$ cat config.mk
export PLATFORM = asap7
export DESIGN_NAME = alu_exec_unit_flat
export DESIGN_NICKNAME = d
export VERILOG_FILES = /design/src/rtl/alu_pkg.sv /design/src/rtl/alu_if.sv /design/src/rtl/alu_core.sv /design/src/rtl/alu_exec_unit.sv /design/src/flat_wrapper.sv
export SDC_FILE = /design/constraint.sdc
export NUM_CORES = 1
export LEC_CHECK = 0
export BUFFER_PORTS_ARGS = -buffer_cell BUFx4_ASAP7_75t_R
export CAP_MARGIN = 30
export CORE_MARGIN = 1
export CORE_UTILIZATION = 40
export CORNER = BC
export DETAILED_ROUTE_END_ITERATION = 16
export PLACE_DENSITY_LB_ADDON = 0.2
export SYNTH_ARGS = -nofsm -noshare
export SYNTH_HDL_FRONTEND = slang
export SYNTH_HIERARCHICAL = 1
export SYNTH_MINIMUM_KEEP_SIZE = 0
export SYNTH_SLANG_ARGS = --single-unit
$ cat constraint.sdc
# times in ps, capacitances in fF
create_clock -name clk -period 820 [get_ports clk]
set_clock_uncertainty 20 [all_clocks]
set_input_delay 164 -clock clk [delete_from_list [all_inputs] [get_ports clk]]
set_output_delay 164 -clock clk [all_outputs]
set_load 5 [all_outputs]
$ cat src/rtl/alu_pkg.sv
// alu_pkg: shared opcode, mux, carry, flag and FSM encodings for the ALU execution stage
package alu_pkg;

    localparam logic [3:0] ALU_OP_ADD  = 4'd0;
    localparam logic [3:0] ALU_OP_SUB  = 4'd1;
    localparam logic [3:0] ALU_OP_AND  = 4'd2;
    localparam logic [3:0] ALU_OP_OR   = 4'd3;
    localparam logic [3:0] ALU_OP_EOR  = 4'd4;
    localparam logic [3:0] ALU_OP_ASL  = 4'd5;
    localparam logic [3:0] ALU_OP_LSR  = 4'd6;
    localparam logic [3:0] ALU_OP_ROL  = 4'd7;
    localparam logic [3:0] ALU_OP_ROR  = 4'd8;
    localparam logic [3:0] ALU_OP_INC  = 4'd9;
    localparam logic [3:0] ALU_OP_DEC  = 4'd10;
    localparam logic [3:0] ALU_OP_PASS = 4'd11;

    localparam logic [2:0] SRC_A    = 3'd0;
    localparam logic [2:0] SRC_X    = 3'd1;
    localparam logic [2:0] SRC_Y    = 3'd2;
    localparam logic [2:0] SRC_DIN  = 3'd3;
    localparam logic [2:0] SRC_SP   = 3'd4;
    localparam logic [2:0] SRC_ZERO = 3'd5;
    localparam logic [2:0] SRC_ONES = 3'd6;

    localparam logic [1:0] CARRY_ZERO = 2'd0;
    localparam logic [1:0] CARRY_ONE  = 2'd1;
    localparam logic [1:0] CARRY_FLAG = 2'd2;
    localparam logic [1:0] CARRY_PORT = 2'd3;

    localparam int FLAG_N = 3;
    localparam int FLAG_V = 2;
    localparam int FLAG_Z = 1;
    localparam int FLAG_C = 0;

    localparam logic [1:0] ST_IDLE = 2'd0;
    localparam logic [1:0] ST_EXEC = 2'd1;
    localparam logic [1:0] ST_BCD  = 2'd2;

    // ADD and SUB are the only ops that can take the decimal path and touch V
    function automatic logic is_arith(input logic [3:0] op);
        return op == ALU_OP_ADD || op == ALU_OP_SUB;
    endfunction

endpackage

$ cat src/rtl/alu_if.sv
// alu_if: request/result bundle between the control FSM (master) and the ALU stage (slave)
interface alu_if #(
    parameter int DATA_W = 8
);
    logic              start;
    logic [2:0]        src1_sel;
    logic [2:0]        src2_sel;
    logic [1:0]        carry_sel;
    logic [3:0]        alu_op;
    logic              decimal;
    logic [DATA_W-1:0] a_reg;
    logic [DATA_W-1:0] x_reg;
    logic [DATA_W-1:0] y_reg;
    logic [DATA_W-1:0] data_in;
    logic [DATA_W-1:0] sp;
    logic              cin;
    logic              flag_we;
    logic [3:0]        flag_in;
    logic              busy;
    logic              done;
    logic [DATA_W-1:0] out;
    logic              cout;
    logic [3:0]        flags;

    modport master (
        output start, src1_sel, src2_sel, carry_sel, alu_op, decimal,
        output a_reg, x_reg, y_reg, data_in, sp, cin, flag_we, flag_in,
        input  busy, done, out, cout, flags
    );

    modport slave (
        input  start, src1_sel, src2_sel, carry_sel, alu_op, decimal,
        input  a_reg, x_reg, y_reg, data_in, sp, cin, flag_we, flag_in,
        output busy, done, out, cout, flags
    );
endinterface

$ cat src/rtl/alu_core.sv
// alu_core: combinational binary ALU with per-nibble BCD adjust for ADD/SUB
module alu_core
    import alu_pkg::*;
#(
    parameter int DATA_W = 8
)(
    input  logic [DATA_W-1:0] a_i,
    input  logic [DATA_W-1:0] b_i,
    input  logic              c_i,
    input  logic [3:0]        op_i,
    input  logic              dec_i,
    output logic [DATA_W-1:0] res_o,
    output logic              cout_o,
    output logic              v_o,
    output logic              upd_c_o,
    output logic              upd_v_o
);
    localparam int MSB = DATA_W - 1;
    localparam logic [DATA_W-1:0] ONE = DATA_W'(1);

    logic              sub;
    logic [DATA_W-1:0] bp;
    logic [DATA_W:0]   sum;
    logic [DATA_W-1:0] bcd;
    logic              bcd_c;
    logic [4:0]        nib;
    logic              cy;

    assign sub = op_i == ALU_OP_SUB;
    assign bp  = sub ? ~b_i : b_i;
    assign sum = {1'b0, a_i} + {1'b0, bp} + {{DATA_W{1'b0}}, c_i};
    assign v_o = (a_i[MSB] == bp[MSB]) && (sum[MSB] != a_i[MSB]);

    // Decimal adjust, LSB nibble first: ADD corrects >9 by +6, SUB corrects a nibble borrow by -6
    always_comb begin
        bcd = '0;
        cy  = c_i;
        nib = '0;
        for (int i = 0; i < DATA_W / 4; i++) begin
            nib = {1'b0, a_i[i*4+:4]} + {1'b0, bp[i*4+:4]} + {4'b0, cy};
            cy  = sub ? nib[4] : nib > 5'd9;
            bcd[i*4+:4] = sub ? (nib[4] ? nib[3:0] : nib[3:0] - 4'd6) : (cy ? nib[3:0] + 4'd6 : nib[3:0]);
        end
        bcd_c = cy;
    end

    // Result selection; dec_i is only ever set for ADD/SUB by the caller
    always_comb begin
        res_o   = a_i;
        cout_o  = 1'b0;
        upd_c_o = 1'b0;
        upd_v_o = 1'b0;
        case (op_i)
            ALU_OP_ADD, ALU_OP_SUB: begin
                res_o   = dec_i ? bcd : sum[MSB:0];
                cout_o  = dec_i ? bcd_c : sum[DATA_W];
                upd_c_o = 1'b1;
                upd_v_o = 1'b1;
            end
            ALU_OP_AND: res_o = a_i & b_i;
            ALU_OP_OR:  res_o = a_i | b_i;
            ALU_OP_EOR: res_o = a_i ^ b_i;
            ALU_OP_ASL, ALU_OP_ROL: begin
                res_o   = {a_i[MSB-1:0], op_i == ALU_OP_ROL ? c_i : 1'b0};
                cout_o  = a_i[MSB];
                upd_c_o = 1'b1;
            end
            ALU_OP_LSR, ALU_OP_ROR: begin
                res_o   = {op_i == ALU_OP_ROR ? c_i : 1'b0, a_i[MSB:1]};
                cout_o  = a_i[0];
                upd_c_o = 1'b1;
            end
            ALU_OP_INC: res_o = a_i + ONE;
            ALU_OP_DEC: res_o = a_i - ONE;
            default:    res_o = a_i;
        endcase
    end
endmodule

$ cat src/rtl/alu_exec_unit.sv
// alu_exec_unit: registered ALU stage with start/busy/done handshake, optional BCD cycle and N/V/Z/C flag register
module alu_exec_unit
    import alu_pkg::*;
#(
    parameter int DATA_W     = 8,
    parameter bit DECIMAL_EN = 1'b1
)(
    input logic   clk,
    input logic   rst_n,
    alu_if.slave  bus
);
    logic [1:0]        state_q, state_d;
    logic [DATA_W-1:0] op1_q, op2_q, out_q;
    logic [3:0]        op_q, flags_q, flags_d;
    logic              cin_q, dec_q, cout_q, done_q;
    logic [DATA_W-1:0] src1, src2, res;
    logic              cin_sel, flag_c_now, accept, fin;
    logic              res_c, res_v, upd_c, upd_v;

    function automatic logic [DATA_W-1:0] pick(input logic [2:0] s, input logic [DATA_W-1:0] a, x, y, d, p);
        return s == SRC_A ? a : s == SRC_X ? x : s == SRC_Y ? y : s == SRC_DIN ? d : s == SRC_SP ? p : s == SRC_ONES ? '1 : '0;
    endfunction

    assign src1       = pick(bus.src1_sel, bus.a_reg, bus.x_reg, bus.y_reg, bus.data_in, bus.sp);
    assign src2       = pick(bus.src2_sel, bus.a_reg, bus.x_reg, bus.y_reg, bus.data_in, bus.sp);
    assign flag_c_now = bus.flag_we ? bus.flag_in[FLAG_C] : flags_q[FLAG_C];
    assign cin_sel    = bus.carry_sel == CARRY_ZERO ? 1'b0 : bus.carry_sel == CARRY_ONE ? 1'b1 : bus.carry_sel == CARRY_FLAG ? flag_c_now : bus.cin;
    assign accept     = state_q == ST_IDLE && bus.start;
    assign fin        = (state_q == ST_EXEC && !dec_q) || state_q == ST_BCD;

    alu_core #(.DATA_W(DATA_W)) u_core (
        .a_i     (op1_q),
        .b_i     (op2_q),
        .c_i     (cin_q),
        .op_i    (op_q),
        .dec_i   (dec_q),
        .res_o   (res),
        .cout_o  (res_c),
        .v_o     (res_v),
        .upd_c_o (upd_c),
        .upd_v_o (upd_v)
    );

    // Next state and next flags; a flag_we load overrides the done update on all four bits
    always_comb begin
        state_d = accept ? ST_EXEC : (state_q == ST_EXEC && dec_q) ? ST_BCD : fin ? ST_IDLE : state_q;
        flags_d = bus.flag_we ? bus.flag_in
                : fin ? {res[DATA_W-1], upd_v ? res_v : flags_q[FLAG_V], res == '0, upd_c ? res_c : flags_q[FLAG_C]}
                : flags_q;
    end

    // FSM and operand latch; everything the op needs is captured at the accept edge
    always_ff @(posedge clk or negedge rst_n) begin
        if (!rst_n) begin
            state_q <= ST_IDLE;
            op1_q   <= '0;
            op2_q   <= '0;
            op_q    <= '0;
            cin_q   <= 1'b0;
            dec_q   <= 1'b0;
        end else begin
            state_q <= state_d;
            if (accept) begin
                op1_q <= src1;
                op2_q <= src2;
                op_q  <= bus.alu_op;
                cin_q <= cin_sel;
                dec_q <= DECIMAL_EN && bus.decimal && is_arith(bus.alu_op);
            end
        end
    end

    // Result registers and done pulse, written only when an operation finishes
    always_ff @(posedge clk or negedge rst_n) begin
        if (!rst_n) begin
            out_q  <= '0;
            cout_q <= 1'b0;
            done_q <= 1'b0;
        end else begin
            done_q <= fin;
            if (fin) begin
                out_q  <= res;
                cout_q <= res_c;
            end
        end
    end

    // Flag register
    always_ff @(posedge clk or negedge rst_n) begin
        if (!rst_n) flags_q <= '0;
        else        flags_q <= flags_d;
    end

    assign bus.busy  = state_q != ST_IDLE;
    assign bus.done  = done_q;
    assign bus.out   = out_q;
    assign bus.cout  = cout_q;
    assign bus.flags = flags_q;
endmodule

$ cat src/flat_wrapper.sv
// flat-port wrapper written by rule: the top's interface ports become plain ports
module alu_exec_unit_flat import alu_pkg::*;
#(
    parameter int DATA_W     = 8,
    parameter bit DECIMAL_EN = 1'b1
)
  (clk, rst_n, bus_start, bus_src1_sel, bus_src2_sel, bus_carry_sel, bus_alu_op, bus_decimal, bus_a_reg, bus_x_reg, bus_y_reg, bus_data_in, bus_sp, bus_cin, bus_flag_we, bus_flag_in, bus_busy, bus_done, bus_out, bus_cout, bus_flags);
  alu_if #(.DATA_W(DATA_W)) bus_i ();
  input logic clk;
  input logic rst_n;
  input wire logic [$bits(bus_i.start)-1:0] bus_start;
  input wire logic [$bits(bus_i.src1_sel)-1:0] bus_src1_sel;
  input wire logic [$bits(bus_i.src2_sel)-1:0] bus_src2_sel;
  input wire logic [$bits(bus_i.carry_sel)-1:0] bus_carry_sel;
  input wire logic [$bits(bus_i.alu_op)-1:0] bus_alu_op;
  input wire logic [$bits(bus_i.decimal)-1:0] bus_decimal;
  input wire logic [$bits(bus_i.a_reg)-1:0] bus_a_reg;
  input wire logic [$bits(bus_i.x_reg)-1:0] bus_x_reg;
  input wire logic [$bits(bus_i.y_reg)-1:0] bus_y_reg;
  input wire logic [$bits(bus_i.data_in)-1:0] bus_data_in;
  input wire logic [$bits(bus_i.sp)-1:0] bus_sp;
  input wire logic [$bits(bus_i.cin)-1:0] bus_cin;
  input wire logic [$bits(bus_i.flag_we)-1:0] bus_flag_we;
  input wire logic [$bits(bus_i.flag_in)-1:0] bus_flag_in;
  output wire logic [$bits(bus_i.busy)-1:0] bus_busy;
  output wire logic [$bits(bus_i.done)-1:0] bus_done;
  output wire logic [$bits(bus_i.out)-1:0] bus_out;
  output wire logic [$bits(bus_i.cout)-1:0] bus_cout;
  output wire logic [$bits(bus_i.flags)-1:0] bus_flags;
  assign bus_i.start = bus_start;
  assign bus_i.src1_sel = bus_src1_sel;
  assign bus_i.src2_sel = bus_src2_sel;
  assign bus_i.carry_sel = bus_carry_sel;
  assign bus_i.alu_op = bus_alu_op;
  assign bus_i.decimal = bus_decimal;
  assign bus_i.a_reg = bus_a_reg;
  assign bus_i.x_reg = bus_x_reg;
  assign bus_i.y_reg = bus_y_reg;
  assign bus_i.data_in = bus_data_in;
  assign bus_i.sp = bus_sp;
  assign bus_i.cin = bus_cin;
  assign bus_i.flag_we = bus_flag_we;
  assign bus_i.flag_in = bus_flag_in;
  assign bus_busy = bus_i.busy;
  assign bus_done = bus_i.done;
  assign bus_out = bus_i.out;
  assign bus_cout = bus_i.cout;
  assign bus_flags = bus_i.flags;
  alu_exec_unit #(.DATA_W(DATA_W), .DECIMAL_EN(DECIMAL_EN)) u_core (.clk(clk), .rst_n(rst_n), .bus(bus_i));
endmodule
$ cat asap7_excerpts/config.mk
# Excerpt of asap7/config.mk
# The design's config.mk overrides what is set with ?=.
export DONT_USE_CELLS          = *x1p*_ASAP7* *xp*_ASAP7*
export DONT_USE_CELLS          += SDF* ICG*
export IO_PLACER_H             ?= M4
export IO_PLACER_V             ?= M5
export MIN_ROUTING_LAYER       ?= M2
export MIN_CLK_ROUTING_LAYER   ?= M4
export MAX_ROUTING_LAYER       ?= M7
$ cat asap7_excerpts/tech.lef
# Excerpt of asap7/lef/asap7_tech_1x_201209.lef
LAYER M2
  TYPE ROUTING ;
  DIRECTION HORIZONTAL ;
  WIDTH 0.018 ;
  PITCH 0.045 0.036 ;
END M2
LAYER M3
  TYPE ROUTING ;
  DIRECTION VERTICAL ;
  PITCH 0.036 ;
  WIDTH 0.018 ;
END M3
LAYER M4
  TYPE ROUTING ;
  DIRECTION HORIZONTAL ;
  PITCH 0.048 ;
  WIDTH 0.024 ;
END M4
LAYER M5
  TYPE ROUTING ;
  DIRECTION VERTICAL ;
  PITCH 0.048 ;
  WIDTH 0.024 ;
END M5
LAYER M6
  TYPE ROUTING ;
  DIRECTION HORIZONTAL ;
  PITCH 0.064 ;
  WIDTH 0.032 ;
END M6
LAYER M7
  TYPE ROUTING ;
  DIRECTION VERTICAL ;
  PITCH 0.064 ;
  WIDTH 0.032 ;
  TYPE ROUTING ;
  DIRECTION VERTICAL ;
END M7
# Excerpt of asap7/lef/asap7sc7p5t_28_R_1x_220121a.lef
SITE asap7sc7p5t
  CLASS CORE ;
  SIZE 0.054 BY 0.270 ;
END asap7sc7p5t
$ cat asap7_excerpts/setRC.tcl
# Excerpt of asap7/setRC.tcl
# Resistance in kohm and capacitance in fF, per um of wire. Final timing uses extracted values instead.
set_layer_rc -layer M2 -resistance 4.62311E-02 -capacitance 1.84542E-01
set_layer_rc -layer M3 -resistance 3.63251E-02 -capacitance 1.53955E-01
set_layer_rc -layer M4 -resistance 2.03083E-02 -capacitance 1.89434E-01
set_layer_rc -layer M5 -resistance 1.93005E-02 -capacitance 1.71593E-01
set_layer_rc -layer M6 -resistance 1.18619E-02 -capacitance 1.76146E-01
set_layer_rc -layer M7 -resistance 1.25311E-02 -capacitance 1.47030E-01
set_wire_rc -signal -resistance 3.23151E-02 -capacitance 1.73323E-01
set_wire_rc -clock -resistance 5.13971E-02 -capacitance 1.44549E-01
$ cat asap7_excerpts/cells.lib
/* Excerpt of the cell library that the flow read, with its values unchanged. Cells: for some kinds
   of gate, the type with the most total area after synthesis of run 1. Some cells of the worst
   setup path after layout of run 1 are included. Some of that path's arcs have their delay table,
   with only the index points near the path's slews and loads. Of an arc's conditions, only those
   that set its delay on the path are kept. Units and nominal conditions, the same in each file, are
   given once. Other cells, attributes and tables are omitted. */
/* asap7/lib/NLDM/asap7sc7p5t_AO_RVT_FF_nldm_211120.lib.gz */
library (asap7sc7p5t_AO_RVT_FF_nldm_211120) {
  delay_model : table_lookup;
  capacitive_load_unit (1,ff);
  leakage_power_unit : "1pW";
  time_unit : "1ps";
  voltage_unit : "1V";
  input_threshold_pct_fall : 50;
  input_threshold_pct_rise : 50;
  nom_temperature : 0;
  nom_voltage : 0.77;
  output_threshold_pct_fall : 50;
  output_threshold_pct_rise : 50;
  slew_lower_threshold_pct_fall : 10;
  slew_lower_threshold_pct_rise : 10;
  slew_upper_threshold_pct_fall : 90;
  slew_upper_threshold_pct_rise : 90;
  operating_conditions (PVT_0P77V_0C) {
    process : 1;
    temperature : 0;
    voltage : 0.77;
  }
  lu_table_template (delay_template_7x7_x1) {
    variable_1 : input_net_transition;
    variable_2 : total_output_net_capacitance;
  }
  cell (AO221x1_ASAP7_75t_R) {
    area : 0.1458;
    leakage_power () {
      value : 77.6341;
    }
    pin (Y) {
      direction : output;
      function : "(A1 * A2) + (B1 * B2) + (C)";
    }
    pin (A1) {
      direction : input;
      capacitance : 0.524398;
    }
    pin (A2) {
      direction : input;
      capacitance : 0.490212;
    }
    pin (B1) {
      direction : input;
      capacitance : 0.570435;
    }
    pin (B2) {
      direction : input;
      capacitance : 0.537586;
    }
    pin (C) {
      direction : input;
      capacitance : 0.534412;
    }
  }
  cell (AO31x2_ASAP7_75t_R) {
    area : 0.23328;
    pin (Y) {
      direction : output;
      function : "(A1 * A2 * A3) + (B)";
      timing () {
        related_pin : "B";
        timing_sense : positive_unate;
        timing_type : combinational;
        when : "(A1 * A2 * !A3)";
        cell_rise (delay_template_7x7_x1) {
          index_1 ("10, 20, 40");
          index_2 ("5.76, 11.52");
          values ( \
            "26.1829, 34.3982", \
            "29.1588, 37.3677", \
            "34.1653, 42.4653" \
          );
        }
      }
    }
    pin (A1) {
      direction : input;
      capacitance : 1.23661;
    }
    pin (A2) {
      direction : input;
      capacitance : 1.15767;
    }
    pin (A3) {
      direction : input;
      capacitance : 1.1476;
    }
    pin (B) {
      direction : input;
      capacitance : 0.995971;
    }
  }
}
/* asap7/lib/NLDM/asap7sc7p5t_INVBUF_RVT_FF_nldm_220122.lib.gz */
library (asap7sc7p5t_INVBUF_RVT_FF_nldm_211120) {
  lu_table_template (delay_template_7x7_x1) {
    variable_1 : input_net_transition;
    variable_2 : total_output_net_capacitance;
  }
  cell (INVx1_ASAP7_75t_R) {
    area : 0.04374;
    leakage_power () {
      value : 32.6162;
    }
    pin (Y) {
      direction : output;
      function : "!A";
    }
    pin (A) {
      direction : input;
      capacitance : 0.683716;
    }
  }
  cell (INVx2_ASAP7_75t_R) {
    area : 0.05832;
    pin (Y) {
      direction : output;
      function : "!A";
      timing () {
        related_pin : "A";
        timing_sense : negative_unate;
        timing_type : combinational;
        cell_rise (delay_template_7x7_x1) {
          index_1 ("80, 160");
          index_2 ("11.52, 23.04");
          values ( \
            "40.8575, 59.4439", \
            "55.3843, 80.322" \
          );
        }
      }
    }
    pin (A) {
      direction : input;
      capacitance : 1.32045;
    }
  }
}
/* asap7/lib/NLDM/asap7sc7p5t_OA_RVT_FF_nldm_211120.lib.gz */
library (asap7sc7p5t_OA_RVT_FF_nldm_211120) {
  lu_table_template (delay_template_7x7_x1) {
    variable_1 : input_net_transition;
    variable_2 : total_output_net_capacitance;
  }
  cell (OA21x2_ASAP7_75t_R) {
    area : 0.10206;
    pin (Y) {
      direction : output;
      function : "(A1 * B) + (A2 * B)";
      timing () {
        related_pin : "B";
        timing_sense : positive_unate;
        timing_type : combinational;
        when : "(A1 * !A2)";
        cell_rise (delay_template_7x7_x1) {
          index_1 ("5, 10, 20");
          index_2 ("1.44, 2.88");
          values ( \
            "16.2206, 18.7715", \
            "17.1387, 19.688", \
            "18.9316, 21.4773" \
          );
        }
      }
    }
    pin (A1) {
      direction : input;
      capacitance : 0.618357;
    }
    pin (A2) {
      direction : input;
      capacitance : 0.64849;
    }
    pin (B) {
      direction : input;
      capacitance : 0.636321;
    }
  }
}
/* asap7/lib/NLDM/asap7sc7p5t_SIMPLE_RVT_FF_nldm_211120.lib.gz */
library (asap7sc7p5t_SIMPLE_RVT_FF_nldm_250407) {
  lu_table_template (delay_template_7x7) {
    variable_1 : input_net_transition;
    variable_2 : total_output_net_capacitance;
  }
  cell (AND3x1_ASAP7_75t_R) {
    area : 0.08748;
    cell_leakage_power : 64.4823;
    leakage_power () {
      value : 64.4823;
    }
    pin (Y) {
      direction : output;
      function : "(A * B * C)";
      timing () {
        related_pin : "B";
        timing_sense : positive_unate;
        timing_type : combinational;
        cell_rise (delay_template_7x7) {
          index_1 ("20, 40, 80");
          index_2 ("11.52, 23.04, 46.08");
          values ( \
            "49.9277, 80.1295, 140.418", \
            "53.023, 83.2383, 143.532", \
            "57.2065, 87.5833, 147.897" \
          );
        }
      }
    }
    pin (A) {
      direction : input;
      capacitance : 0.653322;
    }
    pin (B) {
      direction : input;
      capacitance : 0.612447;
    }
    pin (C) {
      direction : input;
      capacitance : 0.645417;
    }
  }
  cell (FAx1_ASAP7_75t_R) {
    area : 0.20412;
    pin (CON) {
      direction : output;
      function : "(!A * !B) + (!A * !CI) + (!B * !CI)";
      timing () {
        related_pin : "CI";
        timing_sense : negative_unate;
        timing_type : combinational;
        when : "(!A * B)";
        cell_rise (delay_template_7x7) {
          index_1 ("10, 20");
          index_2 ("2.88, 5.76");
          values ( \
            "26.4331, 41.4159", \
            "29.5052, 44.5427" \
          );
        }
      }
    }
    pin (SN) {
      direction : output;
      function : "(A * B * !CI) + (A * !B * CI) + (!A * B * CI) + (!A * !B * !CI)";
    }
    pin (A) {
      direction : input;
      capacitance : 2.04328;
    }
    pin (B) {
      direction : input;
      capacitance : 2.24198;
    }
    pin (CI) {
      direction : input;
      capacitance : 1.65129;
    }
  }
  cell (OR4x1_ASAP7_75t_R) {
    area : 0.10206;
    pin (Y) {
      direction : output;
      function : "(A) + (B) + (C) + (D)";
      timing () {
        related_pin : "A";
        timing_sense : positive_unate;
        timing_type : combinational;
        cell_fall (delay_template_7x7) {
          index_1 ("5, 10, 20");
          index_2 ("0.72, 1.44, 2.88");
          values ( \
            "21.6998, 24.5747, 29.284", \
            "22.7491, 25.6279, 30.3266", \
            "25.4538, 28.3186, 33.0125" \
          );
        }
      }
    }
    pin (A) {
      direction : input;
      capacitance : 0.65693;
    }
    pin (B) {
      direction : input;
      capacitance : 0.613645;
    }
    pin (C) {
      direction : input;
      capacitance : 0.612334;
    }
    pin (D) {
      direction : input;
      capacitance : 0.630443;
    }
  }
  cell (XNOR2x2_ASAP7_75t_R) {
    area : 0.16038;
    cell_leakage_power : 154.365;
    leakage_power () {
      value : 154.365;
    }
    pin (Y) {
      direction : output;
      function : "(A * B) + (!A * !B)";
    }
    pin (A) {
      direction : input;
      capacitance : 1.08224;
    }
    pin (B) {
      direction : input;
      capacitance : 1.01434;
    }
  }
}
/* asap7/lib/NLDM/asap7sc7p5t_SEQ_RVT_FF_nldm_220123.lib */
library (asap7sc7p5t_SEQ_RVT_FF_nldm_220123) {
  lu_table_template (delay_template_7x7) {
    variable_1 : input_net_transition;
    variable_2 : total_output_net_capacitance;
  }
  cell (DFFASRHQNx1_ASAP7_75t_R) {
    area : 0.37908;
    leakage_power () {
      value : 190.671;
    }
    pin (QN) {
      direction : output;
      function : "IQN";
      timing () {
        related_pin : "CLK";
        timing_sense : non_unate;
        timing_type : rising_edge;
        cell_rise (delay_template_7x7) {
          index_1 ("10, 20");
          index_2 ("0.72, 1.44");
          values ( \
            "38.459, 42.001", \
            "41.1668, 44.7092" \
          );
        }
      }
    }
    pin (CLK) {
      direction : input;
      capacitance : 0.503152;
    }
    pin (D) {
      direction : input;
      capacitance : 0.623429;
    }
    pin (RESETN) {
      direction : input;
      capacitance : 0.802909;
    }
    pin (SETN) {
      direction : input;
      capacitance : 1.16446;
    }
    ff (IQN,IQNN) {
      clear : "!SETN";
      clocked_on : "CLK";
      next_state : "!D";
      preset : "!RESETN";
    }
  }
}
* The excerpt's cells in the synthesized netlist of run 1
** Instances and area
- DFFASRHQNx1 :: count 38, area 14.405 µm²
- AO221x1 :: count 34, area 4.957 µm²
- XNOR2x2 :: count 28, area 4.491 µm²
- AND3x1 :: count 43, area 3.762 µm²
- INVx1 :: count 86, area 3.762 µm²
- AO31x2 :: count 7, area 1.633 µm²
- FAx1 :: count 8, area 1.633 µm²
- OA21x2 :: count 12, area 1.225 µm²
- OR4x1 :: count 5, area 0.510 µm²
- INVx2 :: count 3, area 0.175 µm²
- types not in the excerpt (40) :: count 311, area 32.907 µm²
- all cells :: count 575, area 69.459 µm²

* Worst setup path after layout of run 1, arc by arc
Loads are pin plus wire capacitance. Wire resistance can move a delay away from a plain table lookup.
** Start of the path
- Path type :: flip-flop to flip-flop
- Clock arrival at the launching flip-flop :: 43.5 ps
** Arcs
- DFFASRHQNx1 :: timing arc CLK->QN, edge in and out rise->rise, wire delay to the input 0.0 ps, slew at the input 18.7 ps, fanout 1, load 0.79 fF, cell delay 41.1 ps
- INVx1 :: timing arc A->Y, edge in and out rise->fall, wire delay to the input 0.1 ps, slew at the input 13.6 ps, fanout 19, load 15.47 fF, cell delay 39.7 ps
- INVx2 :: timing arc A->Y, edge in and out fall->rise, wire delay to the input 2.8 ps, slew at the input 84.4 ps, fanout 15, load 12.70 fF, cell delay 43.3 ps
- AND3x1 :: timing arc B->Y, edge in and out rise->rise, wire delay to the input 0.6 ps, slew at the input 56.9 ps, fanout 21, load 21.51 fF, cell delay 77.9 ps
- XNOR2x2 :: timing arc B->Y, edge in and out rise->fall, wire delay to the input 0.8 ps, slew at the input 140.1 ps, fanout 1, load 1.89 fF, cell delay 38.4 ps
- FAx1 :: timing arc CI->CON, edge in and out fall->rise, wire delay to the input 0.2 ps, slew at the input 12.3 ps, fanout 4, load 4.28 fF, cell delay 34.3 ps
- FAx1 :: timing arc CI->SN, edge in and out rise->fall, wire delay to the input 0.2 ps, slew at the input 65.0 ps, fanout 5, load 4.73 fF, cell delay 93.9 ps
- AO21x1 :: timing arc A1->Y, edge in and out fall->fall, wire delay to the input 0.4 ps, slew at the input 98.1 ps, fanout 2, load 1.71 fF, cell delay 34.0 ps
- OR2x2 :: timing arc A->Y, edge in and out fall->fall, wire delay to the input 0.1 ps, slew at the input 14.0 ps, fanout 1, load 1.10 fF, cell delay 18.1 ps
- AOI211x1 :: timing arc C->Y, edge in and out fall->rise, wire delay to the input 0.1 ps, slew at the input 7.8 ps, fanout 5, load 4.62 fF, cell delay 24.1 ps
- OR2x2 :: timing arc A->Y, edge in and out rise->rise, wire delay to the input 0.4 ps, slew at the input 49.8 ps, fanout 2, load 2.11 fF, cell delay 25.5 ps
- AO31x2 :: timing arc B->Y, edge in and out rise->rise, wire delay to the input 0.1 ps, slew at the input 10.9 ps, fanout 9, load 7.88 fF, cell delay 28.9 ps
- OR5x1 :: timing arc B->Y, edge in and out rise->rise, wire delay to the input 1.3 ps, slew at the input 29.8 ps, fanout 1, load 0.73 fF, cell delay 19.3 ps
- OA21x2 :: timing arc B->Y, edge in and out rise->rise, wire delay to the input 0.1 ps, slew at the input 8.6 ps, fanout 1, load 0.67 fF, cell delay 15.5 ps
- AND5x1 :: timing arc C->Y, edge in and out rise->rise, wire delay to the input 0.1 ps, slew at the input 6.4 ps, fanout 1, load 1.12 fF, cell delay 29.4 ps
- AOI21x1 :: timing arc A2->Y, edge in and out rise->fall, wire delay to the input 0.0 ps, slew at the input 14.3 ps, fanout 2, load 1.59 fF, cell delay 9.4 ps
- OR4x1 :: timing arc A->Y, edge in and out fall->fall, wire delay to the input 0.2 ps, slew at the input 12.5 ps, fanout 1, load 0.92 fF, cell delay 24.2 ps
- OR3x1 :: timing arc C->Y, edge in and out fall->fall, wire delay to the input 0.1 ps, slew at the input 10.9 ps, fanout 1, load 1.32 fF, cell delay 22.9 ps
- AOI21x1 :: timing arc B->Y, edge in and out fall->rise, wire delay to the input 0.1 ps, slew at the input 11.6 ps, fanout 1, load 0.69 fF, cell delay 9.3 ps
- AO21x1 :: timing arc A1->Y, edge in and out rise->rise, wire delay to the input 0.1 ps, slew at the input 19.3 ps, fanout 1, load 0.78 fF, cell delay 14.7 ps
** End of the path
- Arrival :: 695.4 ps
- Required time :: 832.1 ps
- Path slack :: 136.7 ps

==> summary.md, run 1 <==
| Metric | Value |
|---|---|
| Routed len/inst | `2.21 µm` |
| Status | `completed` |
| Synth warnings | `34` |
| Initial DRC count | `220` |
| Synth top area share | `0.207` |
| Layout cell share with drive strength beyond 1 | `0.395` |
| Synth top area cells | `DFFASRHQNx1 (21%), AO221x1 (7.1%), AO21x1 (7.1%), XNOR2x2 (6.5%), AND3x1 (5.4%)` |
| Ant diodes | `0` |
| Register area share after synthesis | `0.207` |
| R2r startpoint | `u_core/op_q[3]` |
| Chip width | `15.2 µm` |
| Synthesized cell area | `69.5 µm²` |
| Post-synth ARST share | `1.00` |
| DIE HEIGHT | `15.2 µm` |
| CTS tree | `built` |
| Worst-path clk slew | `19 ps` |
| Vias per inst | `7.55` |
| Fill count | `898` |
| CTS Root Cell | `BUFx4` |
| Fin util | `0.465` |
| Mean post-synth cell area | `0.121 µm²` |
| Routability cong. | `0.561` |
| Crit path required time | `832 ps` |
| R2R Path End | `u_core/bus.flags[1]` |
| Hold-fix buffers at CTS | `0` |
| Synth unique cells | `50` |
| First-pass GRT wire length | `2660 µm` |
| P per Cell Area | `9280 nW/µm²` |
| Synthesis-stage register bit count | `38` |
| Clock sinks | `38` |
| Peak supply drop | `2.42 mV` |
| Worst-Skew Late Latency | `44 ps` |
| Slew @ Worst Pin | `141 ps` |
| Hold path start | `u_core/dec_q` |
| Crit path from | `u_core/op_q[3]` |
| Final setup margin | `137 ps` |
| H-Tree Depth | `2` |
| CP Launch Type | `flop` |
| Placed Instance Area | `78.1 µm²` |
| Cell taking the most area after synthesis | `DFFASRHQNx1` |
| Detailed-route wire length | `1680 µm` |
| Largest net degree at the start of global routing | `39` |
| Post-route cell area | `79.1 µm²` |
| Rows | `48` |
| Reg2reg setup slack | `137 ps` |
| ANT nets after route | `0` |
| Unrepaired setup endpoints after global routing | `no` |
| Final TNS setup | `0 ps` |
| Relative slew slack | `0.559` |
| Endpoints failing setup | `0` |
| DR vias | `5712` |
| GRT Residual Overflow | `0` |
| Half-perimeter wire length after placement | `1300 µm` |
| CTS buffer count | `5` |
| Dpl ws | `140 ps` |
| Worst hold slack | `28.9 ps` |
| Residual DRC | `0` |
| Pleak | `0.0465 µW` |
| Fin crit period | `683 ps` |
| CP Class | `reg2reg` |
| Hold EP | `u_core/dec_q` |
| CP Capture Type | `flop` |
| Critical Path AT | `695 ps` |
| Reg2reg path depth | `19` |
| Max Slew Vio Count | `0` |
| CORE AREA | `170 µm²` |
| WL M4 | `167 µm` |
| Number of buffers added on ports | `76` |
| GRT Total Usage | `0.0893` |
| WHS Path Cells | `1` |
| Ports | `77` |
| Gate count of the mapped netlist | `575` |
| CTS max path bufs | `2` |
| Die area | `230 µm²` |
| Nets@finish | `730` |
| Post-CTS sizing | `0` |
| M3 routed WL | `851 µm` |
| Fmax | `1460 MHz` |
| Number of global-route vias before repair | `5288` |
| M2 wire length | `623 µm` |
| First-pass iteration count of the detailed router | `4` |
| Starting Density | `0.408` |
| Max Fanout on Critical Path | `21` |
| Postcts setup bufs | `0` |
| Hold crit path type | `reg2reg` |
| Hold Violations, Final | `0` |
| Ratio of final minimum period to clock period | `0.833` |
| Top_reg_cell synth | `DFFASRHQNx1` |
| Max cap viols | `0` |
| Area Growth Syn to Fin | `13.9%` |
routing by layer:
layer	global-route usage	vias to the layer above	part of all wire
M6	0	0	0
M3	0.187	343	0.51
M5	0.0167	0	0.019
M1	-	2174	-
M2	0.197	3162	0.37
M4	0.0311	33	0.10
M7	0	-	0
report_power, final:
part           total [µW]  leakage [µW]  switching [µW]  internal [µW]
sequential           99.7       0.00444            7.85           91.8
combinational         578        0.0412             290            288
clock                56.5      0.000826            27.5           29.1
registers in the layout (all words and copies together) (netlist names):
signal	count
u_core/cin_q	1
u_core/bus.flags	4
u_core/state_q	2
u_core/op2_q	8
u_core/bus.cout	1
u_core/dec_q	1
u_core/bus.done	1
u_core/op1_q	8
u_core/bus.out	8
u_core/op_q	4
area by class of cell:
class	instances	area (µm²)	share of cell area
multi-input cells	412	47.6	0.601
flip-flops and latches	38	14.4	0.182
repair buffers	76	7.76	0.0980
inverters	89	3.94	0.0498
well taps	96	2.80	0.0354
tie cells	38	1.66	0.0210
clock buffers	7	0.919	0.0116
clock inverters	1	0.0875	0.00111
synth_stat cells, types with 14 or more instances:
library cell	number
BUFx2	19
OA22x2	18
XNOR2x2	28
OR2x2	23
NOR2x1	14
AND3x1	43
DFFASRHQNx1	38
OA211x2	18
AO221x1	34
AND2x2	42
INVx1	86
OR3x1	19
AO21x1	56
logic make-up after synthesis:
group	synth area share
other cells	0.000630
compound gates	0.329
buf+inv	0.107
xor+xnor	0.0718
fa+ha+maj	0.0311
flops	0.207
simple gates	0.253
cell usage in the layout, fill, tap and decap left out, types with 14 or more instances in the layout:
master	n
TIEHIx1	38
DFFASRHQNx1	38
AND3x1	43
BUFx4	81
OR2x2	23
OA211x2	18
INVx1	86
OR3x1	19
OA22x2	18
NOR2x1	14
XNOR2x2	28
AO221x1	34
AND2x2	42
AO21x1	56
per-stage QoR:
stage,cells,total power (µW)
6_report,757,735
3_5_place_dp,749,680
2_1_floorplan,612,622
5_1_grt,757,763
4_1_cts,757,736
3_3_place_gp,749,675
worst max path at each step:
stage                               end  slack, ps  cells past startpoint
finish              u_core/bus.flags[1]        137                     19
CTS                 u_core/bus.flags[1]        135                     19
global route        u_core/bus.flags[1]        110                     19
global placement    u_core/bus.flags[1]        151                     19
floorplan           u_core/bus.flags[1]        235                     22
detailed placement  u_core/bus.flags[1]        140                     19
critical path, cell delays in order, from the launching register on:
cell,delay [ps]
DFFASRHQNx1,41
INVx1,40
INVx2,43
AND3x1,78
XNOR2x2,38
FAx1,34
FAx1,94
AO21x1,34
OR2x2,18
AOI211x1,24
OR2x2,26
AO31x2,29
OR5x1,19
OA21x2,16
AND5x1,29
AOI21x1,9
OR4x1,24
OR3x1,23
AOI21x1,9
AO21x1,15
Power figures use the tool's default switching activity.
==> run 2, diff against run 1 <==
--- a/config.mk
+++ b/config.mk
@@ -5,6 +5,7 @@
 export SDC_FILE = /design/constraint.sdc
 export NUM_CORES = 1
 export LEC_CHECK = 0
+export ABC_AREA = 1
 export BUFFER_PORTS_ARGS = -buffer_cell BUFx4_ASAP7_75t_R
 export CAP_MARGIN = 30
 export CORE_MARGIN = 1
==> constraint.sdc (replaced) <==
# times in ps, capacitances in fF
create_clock -name clk -period 600 [get_ports clk]
set_clock_uncertainty 20 [all_clocks]
set_input_delay 120 -clock clk [delete_from_list [all_inputs] [get_ports clk]]
set_output_delay 120 -clock clk [all_outputs]
set_load 5 [all_outputs]
==> summary.md, run 2 <==
| Metric | Value |
|---|---|
| Register area share after synthesis | `0.205` |
| Relative slew slack | `0.483` |
| Area Growth Syn to Fin | `15.4%` |
| Final TNS setup | `0 ps` |
| CTS max path bufs | `2` |
| M2 wire length | `591 µm` |
| CP Capture Type | `flop` |
| Ratio of final minimum period to clock period | `0.892` |
| Synth top area share | `0.205` |
| Status | `completed` |
| Cell taking the most area after synthesis | `DFFASRHQNx1` |
| Post-synth ARST share | `1.00` |
| Largest net degree at the start of global routing | `43` |
| Pleak | `0.0444 µW` |
| Leading cell types in the layout, fill and taps excluded | `NOR2x1 (114), INVx1 (113), BUFx4 (81)` |
| Unrepaired setup endpoints after global routing | `no` |
| H-Tree Depth | `2` |
| WL M4 | `129 µm` |
| Synthesis-stage register bit count | `38` |
| First-pass GRT wire length | `2530 µm` |
| Half-perimeter wire length after placement | `1320 µm` |
| P per Cell Area | `10800 nW/µm²` |
| Slew @ Worst Pin | `165 ps` |
| Top-count cell post-synth | `NOR2x1` |
| Commonest cells post-synth | `NOR2x1 (114), INVx1 (113), OAI21x1 (48), AO21x1 (45), AOI21x1 (39)` |
| Fin crit period | `535 ps` |
| Hold crit path type | `reg2reg` |
| Number of buffers added on ports | `76` |
| CTS Root Cell | `BUFx4` |
| Gate count of the mapped netlist | `628` |
| Critical Path AT | `544 ps` |
| Crit path required time | `609 ps` |
| DIE HEIGHT | `15.2 µm` |
| Residual DRC | `0` |
| Endpoints failing setup | `0` |
| Fmax | `1870 MHz` |
| Die area | `232 µm²` |
| Vias per inst | `6.58` |
| DR vias | `5431` |
| Initial DRC count | `144` |
| First-pass iteration count of the detailed router | `4` |
| Worst hold slack | `25.8 ps` |
| Layout cell share with drive strength beyond 1 | `0.234` |
| M3 routed WL | `792 µm` |
| Commonest non-fill, non-tap cell in the layout | `NOR2x1` |
| CTS tree | `built` |
| Mean post-synth cell area | `0.112 µm²` |
| Max cap viols | `0` |
| Synth warnings | `34` |
| Postcts setup bufs | `0` |
| Synthesized cell area | `70.1 µm²` |
| Max Slew Vio Count | `0` |
| Synth unique cells | `44` |
| Chip width | `15.2 µm` |
| CORE AREA | `171 µm²` |
| Number of global-route vias before repair | `5252` |
| Detailed-route wire length | `1560 µm` |
| Synth top area cells | `DFFASRHQNx1 (21%), NOR2x1 (14%), OAI21x1 (8.0%), INVx1 (7.1%), AOI21x1 (6.5%)` |
| Worst-path clk slew | `19 ps` |
| Top_reg_cell synth | `DFFASRHQNx1` |
| Hold Violations, Final | `0` |
| GRT Total Usage | `0.0846` |
| Post-CTS sizing | `0` |
| CTS buffer count | `5` |
| GRT Residual Overflow | `0` |
| Routed len/inst | `1.89 µm` |
| CP Class | `reg2reg` |
| Ant diodes | `0` |
| Worst-Skew Late Latency | `43 ps` |
| ANT nets after route | `0` |
| Routability cong. | `0.591` |
| Nets@finish | `799` |
| CP Launch Type | `flop` |
| Max Fanout on Critical Path | `15` |
| Ports | `77` |
| Clock sinks | `38` |
| Peak supply drop | `3.22 mV` |
| Hold-fix buffers at CTS | `0` |
| Rows | `48` |
| Starting Density | `0.411` |
-- run 2: cell families after synthesis --
logic type,Yosys count,share of synthesized area
XOR/XNOR,17,0.0393
flip-flops,38,0.205
AND/OR/NAND/NOR,247,0.341
adder cells (fa/ha/maj),8,0.0233
AO/OA/AOI/OAI,181,0.284
other,1,0.000624
buffers and inverters,136,0.106
-- run 2: final cells by class --
cell class / count / area, µm²
fillers: 952 / 89.9
multi-input cells: 453 / 48.2
flip-flops and latches: 38 / 14.4
repair buffers: 77 / 7.84
inverters: 116 / 5.21
well taps: 96 / 2.80
tie cells: 38 / 1.66
clock buffers: 5 / 0.510
clock inverters: 3 / 0.248
-- run 2: critical path: stages (launching register included) --
cell         delay [ps]
DFFASRHQNx1          45
INVx1                30
INVx4                14
NOR2x2               17
NAND2x2              33
XOR2x2               33
FAx1                 28
FAx1                 71
AOI21x1              23
AOI21x1              19
OAI21x1              21
XOR2x1               23
AOI21x1              13
AOI21x1              24
OA21x2               24
AOI21x1               8
OAI21x1              11
AOI21x1              11
NOR2x1               10
NAND2x1               7
OR3x1                20
OAI21x1               9
-- run 2: final timing paths --
path,start,endpoint,slack (ps),cells past startpoint
min in group asynchronous,rst_n,u_core/bus.out[4],64,1
max in group asynchronous,rst_n,u_core/op2_q[0],471,1
worst max register to register,u_core/op_q[0],u_core/bus.flags[1],65,21
worst min-delay path,u_core/state_q[0],u_core/state_q[0],26,1
worst min register to register,u_core/state_q[0],u_core/state_q[0],26,1
worst max-delay path,u_core/op_q[0],u_core/bus.flags[1],65,21
-- run 2: layer usage --
layer,part of all wire,up-vias,track usage
M1,-,2187,-
M2,0.38,2916,0.187
M3,0.51,292,0.180
M4,0.082,36,0.0228
M5,0.033,0,0.0182
M6,0,0,0
M7,0,-,0
-- run 2: per-stage QoR --
step | power, µW | cell area, µm² | instances | worst slack (ps) | util
6_report | 876 | 80.9 | 826 | 65.0 | 0.474
3_5_place_dp | 819 | 80.1 | 818 | 67.2 | 0.469
2_1_floorplan | 729 | 71.7 | 665 | 95.6 | -
5_1_grt | 911 | 80.9 | 826 | 39.9 | 0.474
4_1_cts | 878 | 80.9 | 826 | 63.9 | 0.474
3_3_place_gp | 812 | 80.1 | 818 | 77.5 | 0.469
-- run 2: power breakdown --
group	switching (µW)	internal, µW
Clock	36.6	23.2
Combinational	383	291
Sequential	15.0	128
==> run 3, diff against run 2 <==
--- a/config.mk
+++ b/config.mk
@@ -12,6 +12,7 @@
 export CORE_UTILIZATION = 40
 export CORNER = BC
 export DETAILED_ROUTE_END_ITERATION = 16
+export MAX_ROUTING_LAYER = M5
 export PLACE_DENSITY_LB_ADDON = 0.2
 export SYNTH_ARGS = -nofsm -noshare
 export SYNTH_HDL_FRONTEND = slang
==> summary.md, run 3 (same netlist as run 2, synthesis figures left out) <==
| Metric | Value |
|---|---|
| R2R Path End | `u_core/bus.flags[1]` |
| Number of global-route vias before repair | `5226` |
| Ant diodes | `0` |
| Fill count | `925` |
| Leading cell types in the layout, fill and taps excluded | `NOR2x1 (114), INVx1 (113), BUFx4 (81)` |
| Hold EP | `u_core/state_q[0]` |
| Residual DRC | `0` |
| Max Fanout on Critical Path | `15` |
| CTS Root Cell | `BUFx4` |
| Chip width | `15.2 µm` |
| First-pass GRT wire length | `2550 µm` |
| CP dominant cell by count | `AOI21x1` |
| H-Tree Depth | `2` |
| Endpoints failing setup | `0` |
| Max cap viols | `0` |
| Status | `completed` |
| Reg2reg setup slack | `61 ps` |
| Worst hold slack | `25.5 ps` |
| Final setup margin | `60.7 ps` |
| CORE AREA | `171 µm²` |
| Starting Density | `0.411` |
| P per Cell Area | `10800 nW/µm²` |
| CTS buffer count | `5` |
| Hold-fix buffers at CTS | `0` |
| Routability cong. | `0.642` |
| Largest net degree at the start of global routing | `43` |
| Vias per inst | `6.58` |
| WHS Path Cells | `1` |
| Final TNS setup | `0 ps` |
| Ports | `77` |
| Rows | `48` |
| Max Slew Vio Count | `0` |
| Ratio of final minimum period to clock period | `0.899` |
| Number of cells after detailed placement | `818` |
| Fmax | `1850 MHz` |
| Number of buffers added on ports | `76` |
| CP Class | `reg2reg` |
| Crit-path slowest cell | `FAx1` |
| CP max stage delay | `71 ps` |
| Worst-Skew Late Latency | `43 ps` |
| Hold path start | `u_core/state_q[1]` |
| Half-perimeter wire length after placement | `1320 µm` |
| Crit path required time | `609 ps` |
| Hold Violations, Final | `0` |
| Non-Filler Instances | `825` |
| GRT Total Usage | `0.111` |
| R2r startpoint | `u_core/op_q[0]` |
| Fin util | `0.474` |
| DR vias | `5426` |
| Post-CTS sizing | `0` |
| Detailed-route wire length | `1570 µm` |
| Routed len/inst | `1.90 µm` |
| DIE HEIGHT | `15.2 µm` |
| Hold crit path type | `reg2reg` |
| First-pass iteration count of the detailed router | `4` |
| Layout cell share with drive strength beyond 1 | `0.233` |
| Clock sinks | `38` |
| Initial DRC count | `146` |
| CTS tree | `built` |
| Pleak | `0.0445 µW` |
| Reg2reg path depth | `21` |
| Slew @ Worst Pin | `152 ps` |
| Fin crit period | `539 ps` |
| CTS max path bufs | `2` |
| CP Launch Type | `flop` |
| Area Growth Syn to Fin | `15.4%` |
| Delay-heaviest family, CP | `compound AO/OA/AOI/OAI gates` |
| Dpl ws | `68.0 ps` |
| Peak supply drop | `2.94 mV` |
| CP Capture Type | `flop` |
| Worst-path clk slew | `17 ps` |
| Nets@finish | `799` |
| Relative slew slack | `0.524` |
| CP Cell Sequence | `INVx1 -> INVx4 -> NOR2x2 -> NAND2x2 -> XOR2x2 -> FAx1 -> FAx1 -> AOI21x1 -> AOI21x1 -> OAI21x1 -> XOR2x1 -> AOI21x1 -> AOI21x1 -> OA21x2 -> AOI21x1 -> OAI21x1 -> AOI21x1 -> NOR2x1 -> NAND2x1 -> OR3x1 -> OAI21x1` |
| ANT nets after route | `0` |
| Die area | `232 µm²` |
| GRT Residual Overflow | `0` |
| Postcts setup bufs | `0` |
| Worst Path Buf+Inv | `2` |
| Commonest non-fill, non-tap cell in the layout | `NOR2x1` |
| Critical Path AT | `548 ps` |
| Unrepaired setup endpoints after global routing | `no` |
run 3: worst max-delay path by stage:
stage,from,to,slack (ps),cells past startpoint
6_report,u_core/op_q[0],u_core/bus.flags[1],61,21
5_1_grt,u_core/op_q[0],u_core/bus.flags[1],41,25
4_1_cts,u_core/op_q[0],u_core/bus.flags[1],65,21
3_5_place_dp,u_core/op_q[0],u_core/bus.flags[1],68,21
3_3_place_gp,u_core/op_q[0],u_core/bus.flags[1],77,21
2_1_floorplan,u_core/op_q[0],u_core/bus.flags[1],96,26
run 3: final cells by class:
type	instances	area, µm²	share of cell area
clock inverter	1	0.0729	0.000901
multi-input combinational	453	48.2	0.596
timing repair buffer	77	7.84	0.0970
tie	38	1.66	0.0205
inverter	116	5.21	0.0643
clock buffer	6	0.685	0.00847
tap	96	2.80	0.0346
sequential	38	14.4	0.178
run 3: stage by stage:
step,instance area (µm²),total power [µW]
CTS,80.9,880
floorplan,71.7,729
global route,80.9,914
finish,80.9,877
detailed placement,80.1,820
global placement,80.1,812
run 3: metal layers:
layer / global-route usage / wire length, µm / up-vias
M3: 0.177 / 787 / 267
M2: 0.197 / 628 / 2932
M5: 0.0206 / 54 / 0
M6: - / 0 / 0
M7: - / 0 / -
M4: 0.0165 / 98 / 41
M1: - / - / 2186
run 3: worst register-to-register path, delay by kind of cell, from the launching register on:
family	cells	stage delay, ps
AO/OA/AOI/OAI	10	165
adder cells (fa/ha/maj)	2	99
AND/OR/NAND/NOR	5	90
XOR/XNOR	2	60
buffers and inverters	2	46
flip-flops	1	45
run 3: power by group:
part	switching, µW	internal, µW	leakage [µW]	total, µW
combinational	384	291	0.0394	675
sequential	14.9	128	0.00444	143
clock	31.5	28.3	0.000582	59.8
total	430	447	0.0445	877
